==> src/rtl/iiitb_mem_pkg.sv <==
// Shared state encoding, default sizing and byte-lane semantics for the
// iiitb data-memory responder.
package iiitb_mem_pkg;

  typedef enum logic [1:0] {
    IDLE = 2'd0,
    WAIT = 2'd1,
    RESP = 2'd2
  } state_t;

  localparam int DEFAULT_DEPTH   = 64;
  localparam int DEFAULT_LATENCY = 2;

  // Lane i of the result comes from new_word when be[i] is set, else old_word.
  function automatic logic [31:0] be_merge(input logic [31:0] old_word,
                                           input logic [31:0] new_word,
                                           input logic [3:0]  be);
    logic [31:0] merged;
    merged = old_word;
    for (int i = 0; i < 4; i++) begin
      if (be[i]) merged[8*i +: 8] = new_word[8*i +: 8];
    end
    return merged;
  endfunction

endpackage

==> src/rtl/iiitb_sp_ram.sv <==
// Single-port word RAM with per-byte write enables and a registered read.
// Each byte lane is its own array so the lanes map onto block-RAM byte writes.
module iiitb_sp_ram
  import iiitb_mem_pkg::*;
#(
  parameter int DEPTH = DEFAULT_DEPTH,
  parameter int AW    = (DEPTH > 1) ? $clog2(DEPTH) : 1
) (
  input  logic          clk,
  input  logic          en,
  input  logic          we,
  input  logic [AW-1:0] addr,
  input  logic [31:0]   wdata,
  input  logic [3:0]    be,
  output logic [31:0]   rdata
);

  genvar gi;
  generate
    for (gi = 0; gi < 4; gi++) begin : g_lane
      logic [7:0] mem [DEPTH];
      logic [7:0] rd_reg;

      // Read data only moves when en is set, so it holds while a response waits.
      always_ff @(posedge clk) begin
        if (en) begin
          if (we && be[gi]) mem[addr] <= wdata[8*gi +: 8];
          rd_reg <= mem[addr];
        end
      end

      assign rdata[8*gi +: 8] = rd_reg;
    end
  endgenerate

endmodule

==> src/rtl/iiitb_dmem_resp.sv <==
// Data-memory responder: one outstanding request, fixed wait latency, then a
// response held until the initiator takes it. Out-of-range addresses report rsp_err.
module iiitb_dmem_resp
  import iiitb_mem_pkg::*;
#(
  parameter int DEPTH   = DEFAULT_DEPTH,
  parameter int LATENCY = DEFAULT_LATENCY
) (
  input  logic        clk,
  input  logic        RN,
  input  logic        req_valid,
  output logic        req_ready,
  input  logic        req_we,
  input  logic [31:0] req_addr,
  input  logic [31:0] req_wdata,
  input  logic [3:0]  req_be,
  output logic        rsp_valid,
  input  logic        rsp_ready,
  output logic [31:0] rsp_rdata,
  output logic        rsp_err
);

  localparam int          AW        = (DEPTH > 1) ? $clog2(DEPTH) : 1;
  localparam logic [3:0]  WAIT_LOAD = (LATENCY == 0) ? 4'd0 : 4'(LATENCY - 1);
  localparam logic [31:0] DEPTH_W   = 32'(DEPTH);

  state_t      state_reg, state_next;
  logic [3:0]  cnt_reg, cnt_next;
  logic        we_reg;
  logic [31:0] addr_reg, wdata_reg;
  logic [3:0]  be_reg;

  logic        accept;
  logic        enter_resp;
  logic        op_we;
  logic [31:0] op_addr, op_wdata;
  logic [3:0]  op_be;
  logic        op_in_range;
  logic        ram_en, ram_we;
  logic [31:0] ram_rdata;
  logic        rsp_in_range;

  assign req_ready = (state_reg == IDLE) && !RN;
  assign accept    = req_valid && req_ready;

  always_ff @(posedge clk) begin
    if (RN) begin
      state_reg <= IDLE;
      cnt_reg   <= 4'd0;
    end else begin
      state_reg <= state_next;
      cnt_reg   <= cnt_next;
    end
  end

  always_ff @(posedge clk) begin
    if (accept) begin
      we_reg    <= req_we;
      addr_reg  <= req_addr;
      wdata_reg <= req_wdata;
      be_reg    <= req_be;
    end
  end

  always_comb begin
    state_next = state_reg;
    cnt_next   = cnt_reg;
    enter_resp = 1'b0;
    case (state_reg)
      IDLE: begin
        if (accept) begin
          if (LATENCY == 0) begin
            state_next = RESP;
            enter_resp = 1'b1;
          end else begin
            state_next = WAIT;
            cnt_next   = WAIT_LOAD;
          end
        end
      end
      WAIT: begin
        if (cnt_reg == 4'd0) begin
          state_next = RESP;
          enter_resp = 1'b1;
        end else begin
          cnt_next = cnt_reg - 4'd1;
        end
      end
      RESP: begin
        if (rsp_ready) state_next = IDLE;
      end
      default: state_next = IDLE;
    endcase
  end

  // With zero latency the RAM is touched on the accept edge itself, before the
  // request registers are loaded, so the live request feeds the RAM from IDLE.
  assign op_we       = (state_reg == IDLE) ? req_we    : we_reg;
  assign op_addr     = (state_reg == IDLE) ? req_addr  : addr_reg;
  assign op_wdata    = (state_reg == IDLE) ? req_wdata : wdata_reg;
  assign op_be       = (state_reg == IDLE) ? req_be    : be_reg;
  assign op_in_range = op_addr < DEPTH_W;

  assign ram_en = enter_resp && op_in_range && !RN;
  assign ram_we = ram_en && op_we;

  iiitb_sp_ram #(
    .DEPTH (DEPTH),
    .AW    (AW)
  ) u_ram (
    .clk   (clk),
    .en    (ram_en),
    .we    (ram_we),
    .addr  (op_addr[AW-1:0]),
    .wdata (op_wdata),
    .be    (op_be),
    .rdata (ram_rdata)
  );

  assign rsp_in_range = addr_reg < DEPTH_W;
  assign rsp_valid    = (state_reg == RESP) && !RN;
  assign rsp_err      = rsp_valid && !rsp_in_range;
  assign rsp_rdata    = (rsp_valid && rsp_in_range && !we_reg) ? ram_rdata : 32'd0;

endmodule

==> config.mk <==
export PLATFORM = ihp-sg13g2
export DESIGN_NAME = iiitb_dmem_resp
export DESIGN_NICKNAME = d
export VERILOG_FILES = /design/src/rtl/iiitb_mem_pkg.sv /design/src/rtl/iiitb_sp_ram.sv /design/src/rtl/iiitb_dmem_resp.sv
export SDC_FILE = /design/constraint.sdc
export NUM_CORES = 2
export LEC_CHECK = 0
export BUFFER_PORTS_ARGS = -buffer_cell sg13g2_buf_4
export CAP_MARGIN = 20
export CORE_MARGIN = 30
export CORE_UTILIZATION = 35
export CTS_CLUSTER_SIZE = 6
export DETAILED_ROUTE_END_ITERATION = 7
export SLEW_MARGIN = 20
export SYNTH_ARGS = -nofsm -noshare
export SYNTH_HDL_FRONTEND = slang
export SYNTH_SLANG_ARGS = --single-unit
==> constraint.sdc <==
create_clock -name clk -period 1.6 [get_ports clk]
set_input_delay 0.24 -clock clk [delete_from_list [all_inputs] [get_ports clk]]
set_output_delay 0.24 -clock clk [all_outputs]
set_load 0.005 [all_outputs]
==> metrics.md <==
| Metric | Value |
|---|---|
| Status | complete, but fails checks |
| Failing checks | max-fanout violations, negative setup slack |
| Pre-Repair DR Iteration Count | 5 |
| Switching share of power | 18.59% |
| Reg area | 105,600 um2 |
| Antenna Nets Post-Route | 0 |
| Most used flip-flop cell after synthesis | dfrbpq_1 |
| Seq/Total Area, Yosys | 55.63% |
| Worst Hold Slack | 0.2822 ns |
| Crit path capture type | flip-flop |
| Critical Path AT | 2.69 ns |
| Setup TNS | -952.56 ns |
| Buffers on Ports | 107 |
| Worst Tran Pin Value | 0.4330 ns |
| Initial detailed-routing violation count | 4,636 |
| Max Clock Freq | 426.5 MHz |
| Die Span Y | 796.4 um |
| Slew Viols, Final | 0 |
| Area Overhead vs Synth | 31.26% |
| CTS buffer count | 441 |
| Commonest non-fill, non-tap cells in the layout | mux2_1, tiehi, dfrbpq_1 |
| Worst Skew | 0.01663 ns |
| Final worst slack | -0.7444 ns |
| Ant diodes | 0 |
| Gate power share | 10.8% |
| Critical path launch point type | flip-flop |
| Seq cells post-synth | 2,155 |
| NetSw | 0.02813 W |
| Area occupied by multi-input gates | 69,860 um2 |
| Most flop-heavy register | u_ram.g_lane.mem |
| Commonest non-fill, non-tap cell in the layout | mux2_1 |
| Syn Area/Cell | 24.28 um2 |
| Final core occ | 46.17% |
| Fill cells | 29,230 |
| Worst Hold Launch | RN |
| VDD IR max | 18.44 mV |
| Static Leakage | 20,470 nW |
| Clock tree sinks | 2,155 |
| PD cells | 607.5 nW/um2 |
| CP Cell Sequence | buf_2 -> buf_8 -> o21ai_1 -> buf_1 -> buf_2 -> buf_2 -> nor2_1 -> buf_2 -> buf_4 -> o21ai_1 -> and4_1 -> nand4_1 -> a22oi_1 -> nand4_1 -> mux2_1 |
| R2r startpoint | state_reg[1] |
| Post-synth top area share | 55.63% |
| CP top delay family | buffers and inverters |
| Initial antenna violation count | 5 |
| Synth Warn # | 1 |
| Non-Filler Instances | 11,660 |
| Largest net degree at the start of global routing | 17 |
| R2R Setup Slk | -0.74 ns |
| Clock network power share | 40.4% |
| First-pass GRT wire length | 682,700 um |
| Worst Reg-to-Reg Cells | 15 |
| Post-synth cell types | 34 |
| Critical path's largest stage delay | 0.27 ns |
| H-tree depth | 6 |
| Highest-delay cell along the critical path | a22oi_1 |
| Inst Count DP | 11,000 |
| Hold Path Class | input pin to flip-flop |
| Dominant cells by area after synthesis | dfrbpq_1, mux2_1, a22oi_1 |
| RR Endpoint | u_ram.g_lane[1].rd_reg[4] |
| Clock latency on the worst-skew pair | 0.48 ns |
| Die area | 634,300 um2 |
| P_int | 0.1232 W |
| CTS max path bufs | 4 |
| DPL Wire Length | 364,000 um |
| Yosys top cell by area | dfrbpq_1 |
| Hold worst-path end | be_reg[1] |
| Tmin final | 2.344 ns |
| Critical Path Fanout Max | 4 |
| CTS tree | done |
| Sequential share of power | 48.8% |
| Routed WL | 483,200 um |
| Slew HR | 82.73% |
| Residual DRC count | 0 |
| Most frequent CP cell | buf_2 |
| Max-cap check violation count | 0 |
| Max-fanout violation count | 1 |
| Fin nets | 11,710 |
| WP buf/inv | 7 |
| Worst Setup Path Type | flip-flop to flip-flop |
| Initial core utilization | 35.17% |
| RSZ-0062 raised after global routing | yes |
| DR WL/cell | 41.44 um |
| Die width | 796.4 um |
| CP required | 1.95 ns |
| Row Count | 194 |
| WHS Path Cells | 6 |
| Routability Congestion | 0.4840 |
| Drt via density | 6.281 |
| Fin crit share | 146.5% |
| Core area | 539,600 um2 |
| Synthesized instance count | 7,818 |
| Root buffer selected by CTS | buf_16 |
| Grt total ovfl | 0 |
| Vias | 73,240 |
| N_taps | 0 |
| Synthesized area | 189,800 um2 |
| Max FFs per register | 2,048 |
| Share of cells above drive strength 1 | 20.18% |
| I/O Pins | 108 |
| Final Hold Fails | 0 |
| GRT Overall Usage | 9.497% |
| Vias in the first global route | 77,480 |
| Setup violators final | 2,115 |
| Reg clk slew, reported paths | 0.03 ns |
-- worst reg2reg max path: cells and delay by family (launching register included) --
kind	cells	stage delay (ns)
DFF	1	0.19
and+or+nand+nor	4	0.69
AOI/OAI and AO/OA	3	0.49
buffers and inverters	7	0.71
muxes	1	0.14
-- stage by stage --
| stage | instance area, um2 | total power, W | worst slack [ns] |
|---|---|---|---|
| 6_report | 249100 | 0.1513 | -0.7444 |
| 5_1_grt | 249100 | 0.1543 | -1.036 |
| 4_1_cts | 248100 | 0.1507 | -0.8937 |
| 3_5_place_dp | 221300 | 0.08906 | -0.8567 |
| 3_3_place_gp | 221300 | 0.08885 | -0.9294 |
| 2_1_floorplan | 205600 | 0.08141 | -0.1406 |
-- metal layers --
layer	vias up	share of wire (%)	track usage [%]	routed length [um]
Metal5	-	0.18	0.03163	850
Metal4	61	3.8	0.4807	18410
Metal3	1945	45	15.72	217300
Metal2	35300	51	22.36	246700
Metal1	35930	-	-	-
-- synthesized netlist by cell type, types with 10 or more instances --
cell type,count
nand2b_1,23
dfrbpq_1,2155
a221oi_1,61
buf_2,240
o21ai_1,146
nor2b_1,20
a21oi_1,55
and2_1,94
inv_1,31
buf_1,67
nand2_1,171
buf_8,218
nor3_2,226
nor2_1,28
and3_1,10
buf_4,445
nor3_1,43
nand4_1,134
nand3_1,223
and4_1,36
a22oi_1,720
mux2_1,2616
a21o_1,20
-- power by group through the flow --
| stage | clock network, W | registers [W] | logic [W] |
|---|---|---|---|
| 6_report | 0.0612 | 0.0738 | 0.0163 |
| 5_1_grt | 0.0633 | 0.0738 | 0.0172 |
| 4_1_cts | 0.0611 | 0.0738 | 0.0158 |
| 3_5_place_dp | 0 | 0.0743 | 0.0147 |
| 3_3_place_gp | 0 | 0.0743 | 0.0145 |
| 2_1_floorplan | 0 | 0.0742 | 0.00716 |
-- layout make-up --
type                       count  share of cell area, %
clock inverter                 2               0.006554
inverter                      33                0.07355
multi-input combinational   4653                  28.04
timing repair buffer        2197                  14.76
tie                         2155                  6.278
sequential                  2155                  42.38
clock buffer                 465                  8.466
-- how the worst max path moves through the flow --
stage,from,end,cells past startpoint
after floorplan,addr_reg[19],u_ram.g_lane[3].mem[3][0],13
after global placement,req_addr[0],u_ram.g_lane[3].rd_reg[3],12
after detailed placement,req_addr[0],u_ram.g_lane[3].rd_reg[3],12
after CTS,addr_reg[19],rsp_rdata[18],9
after global routing,addr_reg[29],rsp_rdata[11],10
final,state_reg[1],u_ram.g_lane[1].rd_reg[4],15
-- cell families after synthesis --
kind of cell / after synthesis / share of synthesized area (%)
mux: 2616 / 25.01
simple gates: 1035 / 5.923
compound gates: 1002 / 5.677
buf+inv: 1009 / 7.757
flops: 2155 / 55.63
other cells: 1 / 0.003824
-- timing repair --
item	in CTS	in global routing
hold endpoints to repair	75	0
hold buffers	71	0
pin swaps	240	80
endpoints found under the setup margin	2188	2151
gates cloned	0	0
setup buffers	100	35
gates resized for setup	394	79
Power figures use the tool's default switching activity.
